===== config.mk =====
export PLATFORM = asap7
export DESIGN_NAME = car_collision_detector
export DESIGN_NICKNAME = d
export VERILOG_FILES = /design/src/rtl/car_collision_detector.sv
export SDC_FILE = /design/constraint.sdc
export NUM_CORES = 1
export LEC_CHECK = 0
export ABC_AREA = 1
export CORE_MARGIN = 1
export CORE_UTILIZATION = 54
export CORNER = TC
export CTS_CLUSTER_DIAMETER = 25
export DETAILED_ROUTE_END_ITERATION = 16
export DONT_BUFFER_PORTS = 1
export PLACE_DENSITY = 0.72
export SKIP_LAST_GASP = 1
export SYNTH_ARGS = -nofsm -noshare
export SYNTH_HDL_FRONTEND = slang
export SYNTH_SLANG_ARGS = --single-unit

===== constraint.sdc =====
# times in ps, capacitances in fF
create_clock -name clk -period 1573 [get_ports clk]
set_input_delay 314.6 -clock clk [delete_from_list [all_inputs] [get_ports clk]]
set_output_delay 314.6 -clock clk [all_outputs]
set_load 1 [all_outputs]

===== src/rtl/car_collision_detector.sv =====
// Per-frame car/frog collision scanner with lives counter, post-hit grace period and game-over flag.
// Optional COLLISION_EARLY_EXIT_EN: end the scan on the cycle after the first overlap is found.
module car_collision_detector #(
    parameter int NUM_LANES     = 6,
    parameter int CARS_PER_LANE = 3,
    parameter int BLOCKSIZE     = 32,
    parameter int LANE_Y_BASE   = 96,
    parameter int LIVES_INIT    = 3,
    parameter int GRACE_FRAMES  = 60
) (
    input  logic         clk,
    input  logic         reset,
    input  logic         frame_start,
    input  logic         new_game,
    input  logic [9:0]   frog_x,
    input  logic [9:0]   frog_y,
    input  logic [179:0] car_x_flat,
    input  logic [59:0]  lane_len_flat,
    output logic         busy,
    output logic         scan_done,
    output logic         hit,
    output logic [2:0]   hit_lane,
    output logic [1:0]   hit_car,
    output logic [1:0]   lives,
    output logic         game_over
);

    localparam int NUM_CARS = NUM_LANES * CARS_PER_LANE;
    localparam int IW       = $clog2(NUM_CARS);
    localparam int GW       = $clog2(GRACE_FRAMES + 1);

    typedef enum logic [1:0] {IDLE, SNAP, SCAN, REPORT} state_t;

    state_t         state, state_next;
    logic [9:0]     snap_car_x [NUM_CARS];
    logic [9:0]     snap_lane_len [NUM_LANES];
    logic [9:0]     snap_frog_x, snap_frog_y;
    logic [2:0]     scan_lane;
    logic [1:0]     scan_car;
    logic           found;
    logic [2:0]     found_lane;
    logic [1:0]     found_car;
    logic           new_game_pending;
    logic [GW-1:0]  grace;

    logic [9:0]     frog_dy, frog_lane, frog_row_off;
    logic           frog_lane_valid;
    logic [IW-1:0]  cur_idx;
    logic [9:0]     cur_x, cur_len;
    logic [10:0]    car_end, frog_end;
    logic           overlap, last_car, scan_exit;
    logic           any_hit, ng_at_report, ng_immediate, counted;
    logic [2:0]     rep_lane;
    logic [1:0]     rep_car;

    // The frog only shares a lane with cars when its top edge sits exactly on a lane row.
    assign frog_dy         = snap_frog_y - 10'(LANE_Y_BASE);
    assign frog_lane       = frog_dy / 10'(BLOCKSIZE);
    assign frog_row_off    = frog_dy % 10'(BLOCKSIZE);
    assign frog_lane_valid = (snap_frog_y >= 10'(LANE_Y_BASE)) && (frog_row_off == 10'd0)
                             && (frog_lane < 10'(NUM_LANES));

    assign cur_idx  = IW'(scan_lane) * IW'(CARS_PER_LANE) + IW'(scan_car);
    assign cur_x    = snap_car_x[cur_idx];
    assign cur_len  = snap_lane_len[scan_lane];
    assign car_end  = {1'b0, cur_x} + {1'b0, cur_len};
    assign frog_end = {1'b0, snap_frog_x} + 11'(BLOCKSIZE);
    assign overlap  = (state == SCAN) && frog_lane_valid && (frog_lane == 10'(scan_lane))
                      && ({1'b0, snap_frog_x} < car_end) && ({1'b0, cur_x} < frog_end);
    assign last_car = (scan_lane == 3'(NUM_LANES - 1)) && (scan_car == 2'(CARS_PER_LANE - 1));

`ifdef COLLISION_EARLY_EXIT_EN
    assign scan_exit = last_car || overlap;
`else
    assign scan_exit = last_car;
`endif

    // Result is resolved on the edge that enters REPORT, so REPORT-cycle outputs are already valid.
    assign any_hit      = found || overlap;
    assign rep_lane     = found ? found_lane : scan_lane;
    assign rep_car      = found ? found_car : scan_car;
    assign ng_at_report = (state == SCAN) && scan_exit && (new_game_pending || new_game);
    assign ng_immediate = new_game && ((state == IDLE) || (state == REPORT));
    assign counted      = (state == SCAN) && scan_exit && any_hit && !game_over
                          && (grace == '0) && !new_game_pending && !new_game;

    always_ff @(posedge clk) begin
        if (reset) state <= IDLE;
        else       state <= state_next;
    end

    always_comb begin
        state_next = state;
        case (state)
            IDLE:    if (frame_start) state_next = SNAP;
            SNAP:    state_next = SCAN;
            SCAN:    if (scan_exit) state_next = REPORT;
            REPORT:  state_next = IDLE;
            default: state_next = IDLE;
        endcase
    end

    always_comb begin
        busy      = (state != IDLE);
        scan_done = (state == REPORT);
    end

    // Snapshot isolates the scan from position updates made during the frame.
    always_ff @(posedge clk) begin
        if (state == SNAP) begin
            for (int i = 0; i < NUM_CARS; i++) snap_car_x[i] <= car_x_flat[10*i +: 10];
            for (int n = 0; n < NUM_LANES; n++) snap_lane_len[n] <= lane_len_flat[10*n +: 10];
            snap_frog_x <= frog_x;
            snap_frog_y <= frog_y;
        end
    end

    always_ff @(posedge clk) begin
        if (reset) begin
            scan_lane        <= '0;
            scan_car         <= '0;
            found            <= 1'b0;
            found_lane       <= '0;
            found_car        <= '0;
            new_game_pending <= 1'b0;
        end else begin
            case (state)
                SNAP: begin
                    scan_lane        <= '0;
                    scan_car         <= '0;
                    found            <= 1'b0;
                    new_game_pending <= new_game;
                end
                SCAN: begin
                    if (overlap && !found) begin
                        found      <= 1'b1;
                        found_lane <= scan_lane;
                        found_car  <= scan_car;
                    end
                    if (scan_car == 2'(CARS_PER_LANE - 1)) begin
                        scan_car  <= '0;
                        scan_lane <= scan_lane + 3'd1;
                    end else begin
                        scan_car <= scan_car + 2'd1;
                    end
                    new_game_pending <= scan_exit ? 1'b0 : (new_game_pending || new_game);
                end
                default: new_game_pending <= 1'b0;
            endcase
        end
    end

    // A restart always wins over a hit; grace keeps counting frames even during game over.
    always_ff @(posedge clk) begin
        if (reset) begin
            hit       <= 1'b0;
            hit_lane  <= '0;
            hit_car   <= '0;
            lives     <= 2'(LIVES_INIT);
            game_over <= 1'b0;
            grace     <= '0;
        end else begin
            hit <= counted;
            if (ng_immediate || ng_at_report) begin
                lives     <= 2'(LIVES_INIT);
                game_over <= 1'b0;
                grace     <= '0;
            end else if (counted) begin
                lives     <= (lives == 2'd0) ? 2'd0 : lives - 2'd1;
                game_over <= (lives <= 2'd1);
                grace     <= GW'(GRACE_FRAMES);
                hit_lane  <= rep_lane;
                hit_car   <= rep_car;
            end else begin
                if (frame_start && (grace != '0)) grace <= grace - GW'(1);
                game_over <= (lives == 2'd0);
            end
        end
    end

endmodule


==> flow_metrics.py, run 1 <==
metrics = {
    "synth": {
        "synth.yosys.seq_area_share": 0.365,
        "ys_seq_elements": 292,
        "yosys_warnings": 17,
        "synth_flop_cell": "DFFHQNx1",
        "synthArstFlopShare": 0,
        "syn_nets": 2195,
        "synth_cell_type_count": 38,
        "postSynthCellCount": 1928,
        "synth_area_um2": 233,
        "syn_area_per_cell_um2": 0.121,
    },
    "floorplanning": {
        "rows": 76,
        "io-pin-count": 275,
        "coreArea_um2": 426,
        "start_util": 0.548,
        "chipHeight_um": 22.8,
        "fp.dieArea_um2": 519,
        "die_x_um": 22.8,
    },
    "power": {
        "ir_drop_v": 0.00149,
        "p_per_area_nw_per_um2": 3410,
        "power_mw": 0.818,
        "leakage_nw": 193,
    },
    "timing": {
        "slew_headroom": -0.242,
        "rsz0062_at_grt": "false",
        "final_hold_viol_count": 0,
        "setup_tns_ps": 0,
        "period_share": 0.690,
        "tightest_slew_ps": 397,
        "finalSetupViolCount": 0,
        "fmaxAchievable_ghz": 0.922,
        "timing.final.ws_setup_ps": 488,
        "finalMaxSlewViolations": 77,
        "period_needed_ps": 1085,
        "fin_skew_ps": 9.58,
    },
    "cells_and_area": {
        "fin_cells": 2044,
        "final_cell_area_um2": 240,
        "drive_gt1_frac": 0.101,
        "final_nets": 2131,
        "final_common_cell": "NOR2x1",
        "antenna_cells": 0,
        "area_delta_synth_final_pct": 2.91,
        "final_cell_mix": "NOR2x1 (399), AO21x1 (355), DFFHQNx1 (292)",
    },
    "placed_design": {
        "preCtsSetupSlack_ps": 497,
        "place_area_um2": 230,
        "hpwl_um": 3880,
        "placedCellCount": 1976,
        "routabilityCongestion": 0.613,
        "port_buffers": 0,
    },
    "worst_setup_path": {
        "cp_slowest_cell": "DFFHQNx1",
        "worst-setup-path-type": "reg2reg",
        "path_buf_inv": 6,
        "critPathTopFamily": "compound AO/OA/AOI/OAI gates",
        "worst_setup_path_start_kind": "flip-flop",
        "r2r_slack_ps": 488,
        "cp.required_ps": 1659,
        "path_max_fanout": 16,
        "timing.critical_path.mode_cell": "INVx1",
        "cpPeakStageDelay_ps": 115,
        "endpoint_kind": "flip-flop",
        "cp_data_arrival_time_ps": 1171,
    },
    "route": {
        "firstDrtPassIters": 4,
        "routed_wl_um": 5100,
        "drt-initial-drc-count": 384,
        "via_count": 15100,
        "wl_per_cell_um": 2.50,
        "ant_nets": 0,
        "avgViaCountPerCell": 7.39,
        "m2Wirelength_um": 1940,
        "wl_m4_um": 656,
        "wl_m3_um": 2170,
        "drc": 0,
    },
    "clock_tree": {
        "cts_setup_buffers": 0,
        "clk_path_buf_depth": 3,
        "cts_buffers": 38,
        "cts_resized": 0,
        "cts-root-buf": "BUFx4",
        "tritoncts": "done",
        "cts_hold_buffers": 0,
        "path_clk_slew_ps": 16,
        "insertion_delay_ps": 102,
        "htreeDepth": 2,
        "clkSinkCount": 292,
    },
    "outcome": {
        "violations": "max-slew violations",
        "status": "complete, but fails checks",
    },
    "run": {
        "cap_violations": 0,
    },
    "grt": {
        "first_global_vias": 14200,
        "overflow": 0,
        "grt_first_pass_wirelength_um": 7630,
        "grt.total_usage": 0.118,
        "grt_max_degree": 172,
    },
    "hold_path": {
        "worstHoldPathType": "reg2reg",
    },
}
==> cell type report <==
type,instances,area [um2]
fill,2292,185
multi-input combinational,1341,131
sequential,292,85.1
clock buffer,64,9.75
inverter,180,7.98
tap,152,4.43
timing repair buffer,11,1.31
clock inverter,4,0.335
==> metal layers <==
metal / vias to the layer above / track usage / share of wire
M1: 6095 / - / -
M2: 7951 / 0.265 / 0.38
M3: 814 / 0.212 / 0.43
M4: 239 / 0.0600 / 0.13
M5: 10 / 0.0479 / 0.064
M6: 0 / 0 / 0.00059
M7: - / 0 / 0
==> power breakdown <==
part	switching, mW	internal (mW)	total [mW]
logic	0.154	0.124	0.278
registers	0.0413	0.300	0.342
clock network	0.0823	0.116	0.199
==> synth_stat cells, types with 2 or more instances <==
cell type	count	share of area
NOR2x1	399	0.15
AO21x1	355	0.13
DFFHQNx1	292	0.36
INVx1	174	0.033
NAND2x1	171	0.064
OAI21x1	130	0.065
AOI21x1	112	0.056
BUFx2	91	0.028
AND2x2	33	0.012
NAND3x1	24	0.016
XOR2x2	23	0.016
BUFx3	17	0.0064
OA21x2	15	0.0066
OR2x2	11	0.0041
AND4x1	7	0.0031
NOR2x2	7	0.0044
XNOR2x2	7	0.0048
AND3x1	6	0.0022
NAND2x2	6	0.0037
OR3x1	6	0.0022
INVx2	5	0.0012
NOR3x1	5	0.0034
BUFx6f	4	0.0025
AOI211x1	3	0.0022
FAx1	3	0.0026
MAJx2	3	0.0017
OR5x1	3	0.0015
AO22x1	2	0.0011
AO32x1	2	0.0010
AOI22x1	2	0.0012
BUFx4f	2	0.0010
OA211x2	2	0.0010
==> cells by family after synthesis <==
logic type / Yosys count / share of synthesized area
flops: 292 / 0.365
simple gates: 679 / 0.268
fa+ha+maj: 6 / 0.00431
compound gates: 626 / 0.269
buf+inv: 295 / 0.0729
xor+xnor: 30 / 0.0206
==> stage by stage <==
stage / utilization / hold slack (ps)
3_3_place_gp: 0.541 / 54.4
4_1_cts: 0.564 / 56.0
3_5_place_dp: 0.541 / 56.0
6_report: 0.564 / 56.2
2_1_floorplan: - / 52.9
5_1_grt: 0.564 / 58.1
==> registers in the layout, indices dropped and copies added (netlist names), named ones only <==
name and count:
state 2, lives 2, hit_lane 3, scan_car 2, snap_frog_x 10, found_car 2
new_game_pending 1, hit_car 2, snap_frog_y 10, found_lane 3, found 1, game_over 1
snap_car_x 180, hit 1, snap_lane_len 60, grace 6, scan_lane 3
==> path summary, 6_finish.rpt <==
path	startpoint	cells after the start	endpoint
max	scan_lane[0]	27	game_over
min	lives[1]	1	lives[0]
max reg2reg	scan_lane[0]	27	game_over
min reg2reg	lives[1]	1	lives[0]
==> worst reg2reg max path: cells and delay by family, from the launching register on <==
| kind | cells | stage delay, ps |
|---|---|---|
| compound gates | 8 | 301 |
| buf+inv | 6 | 208 |
| flops | 1 | 115 |
| simple gates | 10 | 248 |
| fa+ha+maj | 3 | 200 |
Power figures use the tool's default switching activity.
==> run 2, diff against run 1 <==
--- a/config.mk
+++ b/config.mk
@@ -5,7 +5,7 @@
 export SDC_FILE = /design/constraint.sdc
 export NUM_CORES = 1
 export LEC_CHECK = 0
-export ABC_AREA = 1
+export ABC_AREA = 0
 export CORE_MARGIN = 1
 export CORE_UTILIZATION = 54
 export CORNER = TC
==> constraint.sdc (replaced) <==
# times in ps, capacitances in fF
create_clock -name clk -period 1140 [get_ports clk]
set_input_delay 228 -clock clk [delete_from_list [all_inputs] [get_ports clk]]
set_output_delay 228 -clock clk [all_outputs]
set_load 1 [all_outputs]
==> flow_metrics.py, run 2 <==
metrics = {
    "cells_and_area": {
        "reg.largest.list": "snap_car_x (180), snap_lane_len (60)",
        "largest_reg_flops": 180,
        "final_cell_mix": "AO21x1 (344), DFFHQNx1 (290), NOR2x1 (223)",
        "area_delta_synth_final_pct": 2.37,
        "fillCellCount": 2208,
        "final_nets": 1991,
        "regMostFlops": "snap_car_x",
        "final_common_cell": "AO21x1",
        "fin_util": 0.560,
        "drive_gt1_frac": 0.200,
        "antenna_cells": 0,
    },
    "placed_design": {
        "port_buffers": 0,
        "routabilityCongestion": 0.602,
        "preCtsSetupSlack_ps": 79.2,
        "hpwl_um": 4230,
    },
    "worst_setup_path": {
        "crit_start": "scan_lane[1]",
        "worst_setup_path_start_kind": "flip-flop",
        "cp_data_arrival_time_ps": 1164,
        "timing.rr.start": "scan_lane[1]",
        "cp_slowest_cell": "FAx1",
        "r2r_slack_ps": 61,
        "cp.required_ps": 1225,
        "ff2ff_path_depth": 22,
        "critPathTopFamily": "simple AND/OR/NAND/NOR gates",
        "cpPeakStageDelay_ps": 91,
        "crit_chain": "INVx3, FAx1, NOR3x2, INVx2, FAx1, INVx1, OA21x2, AND5x1, OA211x2, OA21x2, FAx1, AO21x1, AOI211x1, OA33x2, AND3x1, OA33x2, AND5x1, OR4x1, AND4x2, OR5x1, NAND2x1, OA211x2",
        "worst-setup-path-type": "reg2reg",
        "endpoint_kind": "flip-flop",
        "timing.critical_path.mode_cell": "FAx1",
        "path_max_fanout": 14,
        "r2r_end": "found_lane[0]",
        "path_buf_inv": 3,
    },
    "timing": {
        "setup_tns_ps": 0,
        "rsz0062_at_grt": "false",
        "finalSetupViolCount": 0,
        "period_share": 0.946,
        "finalMaxSlewViolations": 0,
        "period_needed_ps": 1079,
        "tightest_slew_ps": 250,
        "final_hold_viol_count": 0,
        "fmaxAchievable_ghz": 0.927,
        "timing.final.ws_setup_ps": 61.2,
        "slew_headroom": 0.219,
        "fin_skew_ps": 7.07,
    },
    "floorplanning": {
        "fp.dieArea_um2": 506,
        "io-pin-count": 275,
        "rows": 75,
        "chipHeight_um": 22.5,
        "coreArea_um2": 414,
        "start_util": 0.547,
        "die_x_um": 22.5,
    },
    "synth": {
        "synthArstFlopShare": 0,
        "synth_cell_type_count": 51,
        "synth_area_um2": 227,
        "ys_top_cells_by_count": "AO21x1 (344), DFFHQNx1 (292), NOR2x1 (223), INVx1 (111), BUFx2 (109)",
        "synth_top_area_share": 0.375,
        "yosys_warnings": 17,
        "postSynthCellCount": 1801,
        "ys_seq_elements": 292,
        "synth_area_leaders": "DFFHQNx1 (38%), AO21x1 (13%), NOR2x1 (8.6%)",
        "syn_nets": 2068,
        "synth_top_cell_by_area": "DFFHQNx1",
        "synth.yosys.seq_area_share": 0.375,
        "synth_flop_cell": "DFFHQNx1",
        "synth_most_common_cell": "AO21x1",
        "syn_area_per_cell_um2": 0.126,
    },
    "power": {
        "power_mw": 1.22,
        "p_per_area_nw_per_um2": 5240,
        "leakage_nw": 195,
        "ir_drop_v": 0.00148,
    },
    "clock_tree": {
        "cts-root-buf": "BUFx4",
        "tritoncts": "done",
        "insertion_delay_ps": 100,
        "cts_buffers": 37,
        "cts_resized": 0,
        "clkSinkCount": 292,
        "htreeDepth": 2,
        "cts_hold_buffers": 0,
        "cts_setup_buffers": 0,
        "clk_path_buf_depth": 3,
        "path_clk_slew_ps": 15,
    },
    "grt": {
        "grt_first_pass_wirelength_um": 8390,
        "grt.total_usage": 0.133,
        "first_global_vias": 14400,
        "grt_max_degree": 153,
        "overflow": 0,
    },
    "route": {
        "ant_nets": 0,
        "via_count": 16200,
        "drc": 0,
        "firstDrtPassIters": 4,
        "routed_wl_um": 5740,
        "avgViaCountPerCell": 8.50,
        "drt-initial-drc-count": 471,
        "wl_per_cell_um": 3.02,
    },
    "hold_path": {
        "worstHoldPathType": "reg2reg",
        "worstHoldStart": "snap_car_x[4][4]",
        "hold_end": "snap_car_x[4][4]",
        "whs_path_depth": 2,
    },
    "outcome": {
        "status": "finished clean",
    },
    "run": {
        "cap_violations": 0,
    },
}
## run 2: changes by cell type after synthesis, sizes merged, moves of 41 or more
cell / previous run / this run
AOI21: 112 / 13
OA211: 2 / 54
NOR2: 406 / 224
AND3: 6 / 107
NAND2: 177 / 97
OR3: 6 / 47
INV: 180 / 114
AND2: 33 / 75
OAI21: 130 / 32
## run 2: how the worst max path moves through the flow
stage,to,cells after the start
2_1_floorplan,found_car[0],27
3_3_place_gp,found_car[0],22
4_1_cts,found_lane[0],22
3_5_place_dp,found_lane[0],22
5_1_grt,found_lane[0],22
6_report,found_lane[0],22
## run 2: metal layers
metal / GRT usage / wire (um)
M2: 0.286 / 2020
M3: 0.250 / 2580
M4: 0.0620 / 739
M5: 0.0565 / 399
M6: 0 / 0
M7: 0 / 0
## run 2: worst register-to-register path: cells and delay by family (launching register included)
family / cells / stage delay (ps)
flops: 1 / 87
fa+ha+maj: 3 / 193
buf+inv: 3 / 116
compound gates: 8 / 306
simple gates: 8 / 364
## run 2: per-stage QoR
step | cells | hold slack [ps] | instance area, um2
floorplan | 1801 | 63.5 | 227
global placement | 1834 | 65.0 | 222
detailed placement | 1834 | 65.0 | 222
CTS | 1901 | 65.4 | 232
global route | 1902 | 66.6 | 232
finish | 1902 | 65.2 | 232
## run 2: power by group
part / switching [mW] / total, mW / internal, mW
clock network: 0.110 / 0.262 / 0.152
logic: 0.205 / 0.429 / 0.225
registers: 0.0696 / 0.525 / 0.456
total: 0.384 / 1.22 / 0.833
## run 2: cells by family (layout without fill, tap and decap cells)
kind of cell	after synthesis	count (layout)	synth area share
compound gates	601	601	0.280
xor+xnor	22	22	0.0156
buf+inv	245	196	0.0689
flops	292	292	0.375
fa+ha+maj	16	16	0.0102
simple gates	625	625	0.249
## run 2: final cells by class
cell class,count,area [um2],share of cell area
inverters,114,5.06,0.0218
clock inverters,1,0.0729,0.000314
multi-input cells,1264,126,0.543
well taps,150,4.37,0.0188
repair buffers,15,1.95,0.00842
flip-flops and latches,292,85.2,0.367
clock buffers,66,9.49,0.0409
==> run 3, diff against run 2 <==
--- a/config.mk
+++ b/config.mk
@@ -12,7 +12,7 @@
 export CTS_CLUSTER_DIAMETER = 25
 export DETAILED_ROUTE_END_ITERATION = 16
 export DONT_BUFFER_PORTS = 1
-export PLACE_DENSITY = 0.72
+export PLACE_DENSITY = 0.73
 export SKIP_LAST_GASP = 1
 export SYNTH_ARGS = -nofsm -noshare
 export SYNTH_HDL_FRONTEND = slang
==> flow_metrics.py, run 3 (synthesis gave the netlist of run 2 again) <==
metrics = {
    "route": {
        "drc": 0,
        "routed_wl_um": 5660,
        "wl_per_cell_um": 2.97,
        "wl_m3_um": 2540,
        "avgViaCountPerCell": 8.46,
        "firstDrtPassIters": 4,
        "ant_nets": 0,
        "m2Wirelength_um": 1960,
        "drt-initial-drc-count": 507,
        "wl_m4_um": 733,
        "via_count": 16100,
    },
    "timing": {
        "rsz0062_at_grt": "false",
        "setup_tns_ps": 0,
        "fmaxAchievable_ghz": 0.918,
        "period_needed_ps": 1089,
        "tightest_slew_ps": 276,
        "holdWs_ps": 65.6,
        "finalMaxSlewViolations": 0,
        "fin_skew_ps": 6.51,
        "timing.final.ws_setup_ps": 51.1,
        "period_share": 0.955,
        "slew_headroom": 0.137,
        "final_hold_viol_count": 0,
        "finalSetupViolCount": 0,
    },
    "clock_tree": {
        "htreeDepth": 2,
        "tritoncts": "done",
        "cts_buffers": 36,
        "clk_path_buf_depth": 3,
        "cts_resized": 0,
        "insertion_delay_ps": 101,
        "path_clk_slew_ps": 16,
        "cts_hold_buffers": 0,
        "cts-root-buf": "BUFx4",
        "cts_setup_buffers": 0,
        "clkSinkCount": 292,
    },
    "hold_path": {
        "hold_end": "snap_lane_len[2][2]",
        "whs_path_depth": 2,
        "worstHoldStart": "snap_lane_len[2][2]",
        "worstHoldPathType": "reg2reg",
    },
    "floorplanning": {
        "chipHeight_um": 22.5,
        "die_x_um": 22.5,
        "rows": 75,
        "fp.dieArea_um2": 506,
        "coreArea_um2": 414,
        "start_util": 0.547,
        "io-pin-count": 275,
    },
    "cells_and_area": {
        "reg.largest.list": "snap_car_x (180), snap_lane_len (60)",
        "fillCellCount": 2175,
        "final_nets": 1994,
        "antenna_cells": 0,
        "drive_gt1_frac": 0.200,
        "final_common_cell": "AO21x1",
        "fin_util": 0.559,
        "fin_cells": 1902,
        "largest_reg_flops": 180,
        "regMostFlops": "snap_car_x",
        "final_cell_area_um2": 232,
        "area_delta_synth_final_pct": 2.23,
        "final_cell_mix": "AO21x1 (344), DFFHQNx1 (290), NOR2x1 (223)",
    },
    "grt": {
        "grt.total_usage": 0.131,
        "grt_first_pass_wirelength_um": 8330,
        "first_global_vias": 14500,
        "grt_max_degree": 155,
        "overflow": 0,
    },
    "worst_setup_path": {
        "endpoint_kind": "flip-flop",
        "critPathTopFamily": "simple AND/OR/NAND/NOR gates",
        "cp_slowest_cell": "FAx1",
        "worst_setup_path_start_kind": "flip-flop",
        "path_max_fanout": 25,
        "cp.required_ps": 1228,
        "path_buf_inv": 4,
        "timing.critical_path.mode_cell": "FAx1",
        "r2r_end": "found_car[0]",
        "cp_data_arrival_time_ps": 1177,
        "r2r_slack_ps": 51,
        "timing.rr.start": "scan_lane[0]",
        "ff2ff_path_depth": 23,
        "cpPeakStageDelay_ps": 95,
        "worst-setup-path-type": "reg2reg",
        "crit_chain": "INVx1, BUFx3, FAx1, NOR3x2, INVx2, FAx1, INVx1, OA21x2, AND5x1, OA211x2, OA21x2, FAx1, AO21x1, AOI211x1, OA33x2, AND3x1, OA33x2, AND5x1, OR4x1, AND4x2, OR5x1, NAND2x1, OA211x2",
    },
    "placed_design": {
        "place_area_um2": 222,
        "placedCellCount": 1837,
        "hpwl_um": 4170,
        "port_buffers": 0,
        "preCtsSetupSlack_ps": 69.9,
        "routabilityCongestion": 0.601,
    },
    "power": {
        "power_mw": 1.20,
        "leakage_nw": 194,
        "p_per_area_nw_per_um2": 5190,
        "ir_drop_v": 0.00207,
    },
    "outcome": {
        "status": "finished clean",
    },
    "run": {
        "cap_violations": 0,
    },
}
## run 3: where the power goes
group | internal, mW | total (mW) | switching [mW]
Sequential | 0.456 | 0.524 | 0.0687
Clock | 0.138 | 0.247 | 0.109
Combinational | 0.225 | 0.431 | 0.205
Total | 0.819 | 1.20 | 0.383
## run 3: how the worst max path moves through the flow
| stage | to | cells past startpoint | from |
|---|---|---|---|
| final | found_car[0] | 23 | scan_lane[0] |
| after global routing | found_car[0] | 22 | scan_lane[1] |
| after CTS | found_car[0] | 22 | scan_lane[1] |
| after detailed placement | found_lane[0] | 22 | scan_lane[1] |
| after global placement | found_car[1] | 23 | scan_lane[0] |
| after floorplan | found_car[0] | 27 | scan_lane[0] |
## run 3: final cells by class
class,count,area [um2],area share
Sequential cell,292,85.2,0.367
Tap cell,150,4.37,0.0189
Multi-Input combinational cell,1264,126,0.544
Timing Repair Buffer,19,2.42,0.0104
Clock inverter,2,0.146,0.000629
Clock buffer,61,8.65,0.0373
Inverter,114,5.06,0.0218
## run 3: worst reg2reg max path, stage delays in order (launching register included)
cell and delay [ps]:
DFFHQNx2 60, INVx1 12, BUFx3 41, FAx1 104, NOR3x2 61, INVx2 35
FAx1 65, INVx1 52, OA21x2 44, AND5x1 67, OA211x2 69, OA21x2 31
FAx1 36, AO21x1 28, AOI211x1 19, OA33x2 50, AND3x1 27, OA33x2 41
AND5x1 28, OR4x1 37, AND4x2 29, OR5x1 86, NAND2x1 25, OA211x2 29
## run 3: per-layer routing
layer	global-route usage	up-vias
M1	-	6138
M2	0.277	8529
M3	0.249	1129
M4	0.0648	300
M5	0.0589	2
M6	0	0
M7	0	-
